==> src/rtl/pkt_ctrl_demux_if.sv <==
// AXI-Stream bundle used by pkt_ctrl_demux for its input and both outputs.
// The master drives the payload and tvalid; the slave drives tready.
interface pkt_ctrl_demux_if #(
  parameter int DATA_WIDTH = 512
);
  logic [DATA_WIDTH-1:0]   tdata;
  logic [DATA_WIDTH/8-1:0] tkeep;
  logic                    tuser_err;
  logic                    tvalid;
  logic                    tlast;
  logic                    tready;

  modport master (output tdata, tkeep, tuser_err, tvalid, tlast, input tready);
  modport slave  (input tdata, tkeep, tuser_err, tvalid, tlast, output tready);
endinterface

==> src/rtl/pkt_ctrl_demux.sv <==
// Classifies each H2C packet on its first beat and routes the whole packet to
// the data pipeline, the control port, or drops it. Also keeps per-class counters.
module pkt_ctrl_demux #(
  parameter int          C_DATA_WIDTH    = 512,
  parameter logic [15:0] C_CTRL_UDP_PORT = 16'hF1F2
) (
  input  logic               axis_aclk,
  input  logic               axis_rst,
  pkt_ctrl_demux_if.slave    s_axis,
  pkt_ctrl_demux_if.master   m_axis_data,
  pkt_ctrl_demux_if.master   m_axis_ctrl,
  output logic [31:0]        cnt_data_pkts,
  output logic [31:0]        cnt_ctrl_pkts,
  output logic [31:0]        cnt_drop_pkts
);
  localparam int KW = C_DATA_WIDTH / 8;

  typedef enum logic [1:0] {IDLE, FWD_DATA, FWD_CTRL, DROP} state_t;

  state_t                  state;
  state_t                  first_cls;
  state_t                  pkt_cls;

  logic [15:0]             tpid;
  logic [15:0]             ether_type;
  logic [7:0]              ip_proto;
  logic [15:0]             udp_dport;
  logic                    is_ctrl;

  logic                    data_vld;
  logic [C_DATA_WIDTH-1:0] data_dat;
  logic [KW-1:0]           data_kp;
  logic                    data_lst;
  logic                    ctrl_vld;
  logic [C_DATA_WIDTH-1:0] ctrl_dat;
  logic [KW-1:0]           ctrl_kp;
  logic                    ctrl_lst;

  logic                    data_can;
  logic                    ctrl_can;
  logic                    ready;
  logic                    hs;
  logic                    to_data;
  logic                    to_ctrl;

  // Network byte order: the lower byte index is the field's MSB.
  assign tpid       = {s_axis.tdata[12*8 +: 8], s_axis.tdata[13*8 +: 8]};
  assign ether_type = {s_axis.tdata[16*8 +: 8], s_axis.tdata[17*8 +: 8]};
  assign ip_proto   =  s_axis.tdata[27*8 +: 8];
  assign udp_dport  = {s_axis.tdata[40*8 +: 8], s_axis.tdata[41*8 +: 8]};

  assign is_ctrl = (tpid == 16'h8100) && (ether_type == 16'h0800) &&
                   (ip_proto == 8'h11) && (udp_dport == C_CTRL_UDP_PORT);

  assign first_cls = s_axis.tuser_err ? DROP : (is_ctrl ? FWD_CTRL : FWD_DATA);
  assign pkt_cls   = (state == IDLE) ? first_cls : state;

  assign data_can = !data_vld || m_axis_data.tready;
  assign ctrl_can = !ctrl_vld || m_axis_ctrl.tready;

  // IDLE waits on both registers so a first beat never needs to know its class
  // before it is accepted.
  always_comb begin
    // NOTE: assigning a default first keeps every path driven, so no latch is inferred.
    ready = 1'b0;
    if (!axis_rst) begin
      unique case (state)
        IDLE:     ready = data_can && ctrl_can;
        FWD_DATA: ready = data_can;
        FWD_CTRL: ready = ctrl_can;
        DROP:     ready = 1'b1;
        default:  ready = 1'b0;
      endcase
    end
  end

  assign s_axis.tready = ready;
  assign hs            = s_axis.tvalid && ready;
  assign to_data       = hs && (pkt_cls == FWD_DATA);
  assign to_ctrl       = hs && (pkt_cls == FWD_CTRL);

  always_ff @(posedge axis_aclk) begin
    if (axis_rst) begin
      state         <= IDLE;
      data_vld      <= 1'b0;
      data_dat      <= '0;
      data_kp       <= '0;
      data_lst      <= 1'b0;
      ctrl_vld      <= 1'b0;
      ctrl_dat      <= '0;
      ctrl_kp       <= '0;
      ctrl_lst      <= 1'b0;
      cnt_data_pkts <= '0;
      cnt_ctrl_pkts <= '0;
      cnt_drop_pkts <= '0;
    end else begin
      // NOTE: non-blocking assignments make every register see pre-edge values,
      // so the drain-then-reload ordering below is race-free.
      if (m_axis_data.tready) data_vld <= 1'b0;
      if (to_data) begin
        data_vld <= 1'b1;
        data_dat <= s_axis.tdata;
        data_kp  <= s_axis.tkeep;
        data_lst <= s_axis.tlast;
      end

      if (m_axis_ctrl.tready) ctrl_vld <= 1'b0;
      if (to_ctrl) begin
        ctrl_vld <= 1'b1;
        ctrl_dat <= s_axis.tdata;
        ctrl_kp  <= s_axis.tkeep;
        ctrl_lst <= s_axis.tlast;
      end

      // A single-beat packet starts and ends in IDLE within one handshake.
      if (hs) begin
        state <= s_axis.tlast ? IDLE : pkt_cls;
        if (s_axis.tlast) begin
          unique case (pkt_cls)
            FWD_DATA: cnt_data_pkts <= cnt_data_pkts + 32'd1;
            FWD_CTRL: cnt_ctrl_pkts <= cnt_ctrl_pkts + 32'd1;
            DROP:     cnt_drop_pkts <= cnt_drop_pkts + 32'd1;
            default:  ;
          endcase
        end
      end
    end
  end

  assign m_axis_data.tvalid    = data_vld;
  assign m_axis_data.tdata     = data_dat;
  assign m_axis_data.tkeep     = data_kp;
  assign m_axis_data.tlast     = data_lst;
  assign m_axis_data.tuser_err = 1'b0;

  assign m_axis_ctrl.tvalid    = ctrl_vld;
  assign m_axis_ctrl.tdata     = ctrl_dat;
  assign m_axis_ctrl.tkeep     = ctrl_kp;
  assign m_axis_ctrl.tlast     = ctrl_lst;
  assign m_axis_ctrl.tuser_err = 1'b0;
endmodule

==> src/flat_wrapper.sv <==
// flat-port wrapper written by rule: the top's interface ports become plain ports
module pkt_ctrl_demux_flat 
#(
  parameter int          C_DATA_WIDTH    = 512,
  parameter logic [15:0] C_CTRL_UDP_PORT = 16'hF1F2
)
  (axis_aclk, axis_rst, cnt_data_pkts, cnt_ctrl_pkts, cnt_drop_pkts, s_axis_tdata, s_axis_tkeep, s_axis_tuser_err, s_axis_tvalid, s_axis_tlast, s_axis_tready, m_axis_data_tdata, m_axis_data_tkeep, m_axis_data_tuser_err, m_axis_data_tvalid, m_axis_data_tlast, m_axis_data_tready, m_axis_ctrl_tdata, m_axis_ctrl_tkeep, m_axis_ctrl_tuser_err, m_axis_ctrl_tvalid, m_axis_ctrl_tlast, m_axis_ctrl_tready);
  pkt_ctrl_demux_if #(.DATA_WIDTH((512))) s_axis_i ();
  pkt_ctrl_demux_if #(.DATA_WIDTH((512))) m_axis_data_i ();
  pkt_ctrl_demux_if #(.DATA_WIDTH((512))) m_axis_ctrl_i ();
  input  logic axis_aclk;
  input  logic axis_rst;
  output logic [31:0] cnt_data_pkts;
  output logic [31:0] cnt_ctrl_pkts;
  output logic [31:0] cnt_drop_pkts;
  input wire logic [$bits(s_axis_i.tdata)-1:0] s_axis_tdata;
  input wire logic [$bits(s_axis_i.tkeep)-1:0] s_axis_tkeep;
  input wire logic [$bits(s_axis_i.tuser_err)-1:0] s_axis_tuser_err;
  input wire logic [$bits(s_axis_i.tvalid)-1:0] s_axis_tvalid;
  input wire logic [$bits(s_axis_i.tlast)-1:0] s_axis_tlast;
  output wire logic [$bits(s_axis_i.tready)-1:0] s_axis_tready;
  output wire logic [$bits(m_axis_data_i.tdata)-1:0] m_axis_data_tdata;
  output wire logic [$bits(m_axis_data_i.tkeep)-1:0] m_axis_data_tkeep;
  output wire logic [$bits(m_axis_data_i.tuser_err)-1:0] m_axis_data_tuser_err;
  output wire logic [$bits(m_axis_data_i.tvalid)-1:0] m_axis_data_tvalid;
  output wire logic [$bits(m_axis_data_i.tlast)-1:0] m_axis_data_tlast;
  input wire logic [$bits(m_axis_data_i.tready)-1:0] m_axis_data_tready;
  output wire logic [$bits(m_axis_ctrl_i.tdata)-1:0] m_axis_ctrl_tdata;
  output wire logic [$bits(m_axis_ctrl_i.tkeep)-1:0] m_axis_ctrl_tkeep;
  output wire logic [$bits(m_axis_ctrl_i.tuser_err)-1:0] m_axis_ctrl_tuser_err;
  output wire logic [$bits(m_axis_ctrl_i.tvalid)-1:0] m_axis_ctrl_tvalid;
  output wire logic [$bits(m_axis_ctrl_i.tlast)-1:0] m_axis_ctrl_tlast;
  input wire logic [$bits(m_axis_ctrl_i.tready)-1:0] m_axis_ctrl_tready;
  assign s_axis_i.tdata = s_axis_tdata;
  assign s_axis_i.tkeep = s_axis_tkeep;
  assign s_axis_i.tuser_err = s_axis_tuser_err;
  assign s_axis_i.tvalid = s_axis_tvalid;
  assign s_axis_i.tlast = s_axis_tlast;
  assign s_axis_tready = s_axis_i.tready;
  assign m_axis_data_tdata = m_axis_data_i.tdata;
  assign m_axis_data_tkeep = m_axis_data_i.tkeep;
  assign m_axis_data_tuser_err = m_axis_data_i.tuser_err;
  assign m_axis_data_tvalid = m_axis_data_i.tvalid;
  assign m_axis_data_tlast = m_axis_data_i.tlast;
  assign m_axis_data_i.tready = m_axis_data_tready;
  assign m_axis_ctrl_tdata = m_axis_ctrl_i.tdata;
  assign m_axis_ctrl_tkeep = m_axis_ctrl_i.tkeep;
  assign m_axis_ctrl_tuser_err = m_axis_ctrl_i.tuser_err;
  assign m_axis_ctrl_tvalid = m_axis_ctrl_i.tvalid;
  assign m_axis_ctrl_tlast = m_axis_ctrl_i.tlast;
  assign m_axis_ctrl_i.tready = m_axis_ctrl_tready;
  pkt_ctrl_demux #(.C_DATA_WIDTH(C_DATA_WIDTH), .C_CTRL_UDP_PORT(C_CTRL_UDP_PORT)) u_core (.axis_aclk(axis_aclk), .axis_rst(axis_rst), .s_axis(s_axis_i), .m_axis_data(m_axis_data_i), .m_axis_ctrl(m_axis_ctrl_i), .cnt_data_pkts(cnt_data_pkts), .cnt_ctrl_pkts(cnt_ctrl_pkts), .cnt_drop_pkts(cnt_drop_pkts));
endmodule
==> config.mk <==
export PLATFORM = ihp-sg13g2
export DESIGN_NAME = pkt_ctrl_demux_flat
export DESIGN_NICKNAME = d
export VERILOG_FILES = /design/src/rtl/pkt_ctrl_demux_if.sv /design/src/rtl/pkt_ctrl_demux.sv /design/src/flat_wrapper.sv
export SDC_FILE = /design/constraint.sdc
export NUM_CORES = 2
export LEC_CHECK = 0
export BUFFER_PORTS_ARGS = -buffer_cell sg13g2_buf_4
export CORE_AREA = 18 18 603 606
export CTS_CLUSTER_DIAMETER = 120
export DETAILED_ROUTE_END_ITERATION = 6
export DIE_AREA = 0 0 621 624
export GPL_ROUTABILITY_DRIVEN = 1
export RECOVER_POWER = 50
export SLEW_MARGIN = 20
export SYNTH_ARGS = -nofsm -noshare
export SYNTH_HDL_FRONTEND = slang
export SYNTH_SLANG_ARGS = --single-unit
==> constraint.sdc <==
create_clock -name axis_aclk -period 2.9 [get_ports axis_aclk]
set_input_delay 0.58 -clock axis_aclk [delete_from_list [all_inputs] [get_ports axis_aclk]]
set_output_delay 0.58 -clock axis_aclk [all_outputs]
set_load 0.03 [all_outputs]
==> out/results.tsv <==
stage	metric	value	unit
status	status	finished with violations	
status	violated checks	max-fanout violations	
layout	ratio of cells with drive above 1 in the final layout	12.3	%
clock_network	H-tree depth	5	
floorplanning	Top Ports	1838	
floorplanning	Core ar.	343000	um^2
synthesis	Synth Cell Area	106000	um^2
drt	wire length after detailed routing	404	mm
sta	highest clock rate	0.369	GHz
setup_path	worst-path maximum fanout	8	
drt	Avg Vias per Cell	6.00	
global_routing	GRT Total Usage	12.9	%
flow_run	Max Cap Viol	0	
drt	routed length on Metal3	181	mm
setup_path	CP Capture Type	register	
clock_network	Sinks on Clock Net	1254	
drt	wl on Metal2	200	mm
setup_path	WP data required	3210	ps
floorplanning	Die Span Y	624	um
floorplanning	die width	621	um
clock_network	CTS tree	built	
placement	IO buf count	1835	
power	Leak Pwr	13300	nW
power	IR Drop Worst-Case VDD	15.4	mV
global_routing	antenna violations before repair	7	
drt	vias	57456	
synthesis	Post-synth top flop	dfrbpq_1	
synthesis	register area share after synthesis	58.0	%
setup_path	reg-to-reg slack, setup	510	ps
clock_network	Num CTS Buffers	208	
min_path	Hold Crit Class	reg2reg	
floorplanning	Tap Cells	0	
layout	register area	61400	um^2
global_routing	largest net degree at the start of global routing	17	
sta	Worst Max-Slew Pin Slew	730	ps
clock_network	Skew-Pair Late Insertion Delay	460	ps
floorplanning	Initial Utilization	30.9	%
drt	1st-iter DRT viols	4745	
sta	slack of the critical path	193	ps
placement	Placement Cell Area	143000	um^2
drt	antenna-violating nets left	0	
synthesis	syn avg cell area	18.0	um^2
drt	First-pass DRT Iterations	5	
setup_path	Worst Reg2Reg Path Length in Cells	13	
synthesis	yosys warns	1	
drt	per-cell routed wire length	42.2	um
sta	Max-Slew Margin vs Limit	70.9	%
placement	pre-CTS setup slack	-864	ps
global_routing	GR Overflow Total	0	
sta	max-fanout violation count	1	
global_routing	global-route wire length before repair	541	mm
global_routing	vias in the first global route	56334	
layout	Fillers	21029	
min_path	WHS Path Cells	2	
floorplanning	Die Footprint	388000	um^2
layout	Layout area overhead	35.1	%
clock_network	Clock transition at path regs	20	ps
power	Power Density	303	nW/um^2
sta	Final period util	93.3	%
setup_path	CP arrival	3020	ps
layout	footprint of the multi-input gates	34800	um^2
clock_network	Clock Tree Buf Depth	4	
clock_network	CTS root buf	buf_16	
setup_path	worst setup path class	in2reg	
floorplanning	row count	155	
placement	DP Wirelength	349	mm
layout	final net count	10148	
synthesis	Yosys cell types	33	
sta	clk_skew	23.4	ps
placement	final RePlAce weighted congestion	0.704	
synthesis	Yosys reg bits	1254	
sta	Max Slew Vio Count	0	
sta	Setup-failing EPs final	0	
layout	post-layout instance area	143000	um^2
sta	Final min period	2710	ps
drt	Metal4 WL	22.1	mm
setup_path	Startpoint Class	primary input	
sta	Fin. Hold Viols	0	
drt	DRC	0	
sta	RSZ-0062 raised after global routing	no	
synthesis	Synth Instances	5888	
-- power by group --
group	internal [mW]	switching [mW]
registers	23.9	0.139
clock network	10.6	5.68
logic	1.01	2.01
-- cells by family after synthesis --
family / Yosys count / share of synthesized area [%]
AND/OR/NAND/NOR: 2093 / 16.3
AO/OA/AOI/OAI: 1809 / 15.5
flip-flops: 1254 / 58.0
buffers and inverters: 667 / 9.22
multiplexers: 42 / 0.719
XOR/XNOR: 21 / 0.288
other: 2 / 0.0137
-- sequential cells by signal (all words and copies together) (netlist names) --
| register | flops |
|---|---|
| u_core.m_axis_ctrl.tdata | 512 |
| u_core.m_axis_data.tdata | 512 |
| u_core.m_axis_ctrl.tkeep | 64 |
| u_core.m_axis_data.tkeep | 64 |
| u_core.cnt_ctrl_pkts | 32 |
| u_core.cnt_data_pkts | 32 |
| u_core.cnt_drop_pkts | 32 |
| u_core.state | 2 |
| u_core.m_axis_ctrl.tlast | 1 |
| u_core.m_axis_ctrl.tvalid | 1 |
| u_core.m_axis_data.tlast | 1 |
| u_core.m_axis_data.tvalid | 1 |
-- area by class of cell --
type                            instances  share of cell area (%)
Sequential cell                      1254                    42.9
Multi-Input combinational cell       3965                    24.3
Timing Repair Buffer                 2848                    19.6
Clock buffer                          212                    6.69
Tie cell                             1256                    6.37
Inverter                               32                   0.122
Clock inverter                          4                  0.0190
Antenna cell                            2                 0.00760
-- worst paths after layout --
check                                                    from                       endpoint
worst max-delay path                        s_axis_tdata[222]  u_core.m_axis_data.tdata[208]
worst min-delay path            u_core.m_axis_data.tdata[468]  u_core.m_axis_data.tdata[468]
worst max register to register                u_core.state[0]  u_core.m_axis_ctrl.tdata[491]
worst min register to register  u_core.m_axis_data.tdata[468]  u_core.m_axis_data.tdata[468]
-- metrics by stage --
stage | utilization [%] | setup TNS (ps) | cells | hold WS (ps) | power, mW
floorplan | - | 0 | 7142 | 339 | 25.8
detailed placement | 41.6 | -278650 | 9352 | 293 | 27.5
global route | 41.8 | 0 | 9573 | 0.122 | 44.3
global placement | 41.6 | -218060 | 9341 | 289 | 27.4
finish | 41.8 | 0 | 9573 | 292 | 43.4
CTS | 44.4 | 0 | 9570 | 53.0 | 43.6
-- what timing repair did --
item,CTS,global route
hold buffers,0,0
setup endpoints to repair,405,13
pin swaps,2,1
setup buffers,2,1
resized for setup,1,0
-- Yosys cell counts, types with 22 or more instances --
library cell	n	share of area [%]
mux2_1	42	0.72
or3_1	25	0.30
o21ai_1	609	5.2
nor3_1	22	0.19
nand3_1	607	5.2
buf_4	99	1.4
buf_2	154	1.3
buf_1	202	1.4
buf_8	132	2.9
dfrbpq_1	1254	58
nor4_2	23	0.47
a21oi_1	1191	10
nand2_1	1186	8.1
inv_1	32	0.16
buf_16	48	2.1
nand4_1	39	0.40
nor2_1	93	0.64
nor2b_1	46	0.39
-- worst max-delay path: stages --
cell and delay [ps]:
buf_4 100, nor2_1 260, nand4_1 510, nor4_1 220, buf_1 180, a21o_1 170
buf_16 120, buf_8 90, buf_1 260, buf_8 170, buf_1 160, nand2_1 90
a21oi_1 90
-- metal layers --
layer / up-vias / GRT usage, % / part of all wire, %
Metal4: 37 / 0.710 / 5.5
Metal1: 27296 / - / -
Metal2: 27935 / 31.0 / 50
Metal5: - / 0.0423 / 0.14
Metal3: 2188 / 20.8 / 45
-- layout by cell type (no fill, tap or decap), types with 2 or more instances in the layout --
cell type / netlist / routed
buf_4: 99 / 692
inv_1: 32 / 35
mux2_1: 42 / 42
o21ai_1: 609 / 609
xnor2_1: 11 / 11
nor2b_1: 46 / 46
a21o_1: 6 / 6
nand3_1: 607 / 607
and3_1: 4 / 4
buf_16: 48 / 223
nor4_2: 23 / 24
and4_1: 7 / 7
buf_2: 154 / 138
or4_1: 3 / 3
nor2_1: 93 / 93
nand2b_1: 2 / 2
a21oi_1: 1191 / 1191
a221oi_1: 2 / 2
nand4_1: 39 / 39
nor4_1: 13 / 12
nand3b_1: 7 / 7
tiehi: 1 / 1254
antennanp: 0 / 2
nand2_1: 1186 / 1186
or3_1: 25 / 25
buf_1: 202 / 1906
and2_1: 14 / 14
tielo: 1 / 2
buf_8: 132 / 101
nor3_1: 22 / 22
or2_1: 2 / 2
xor2_1: 10 / 10
dfrbpq_1: 1254 / 1254
Power figures use the tool's default switching activity.
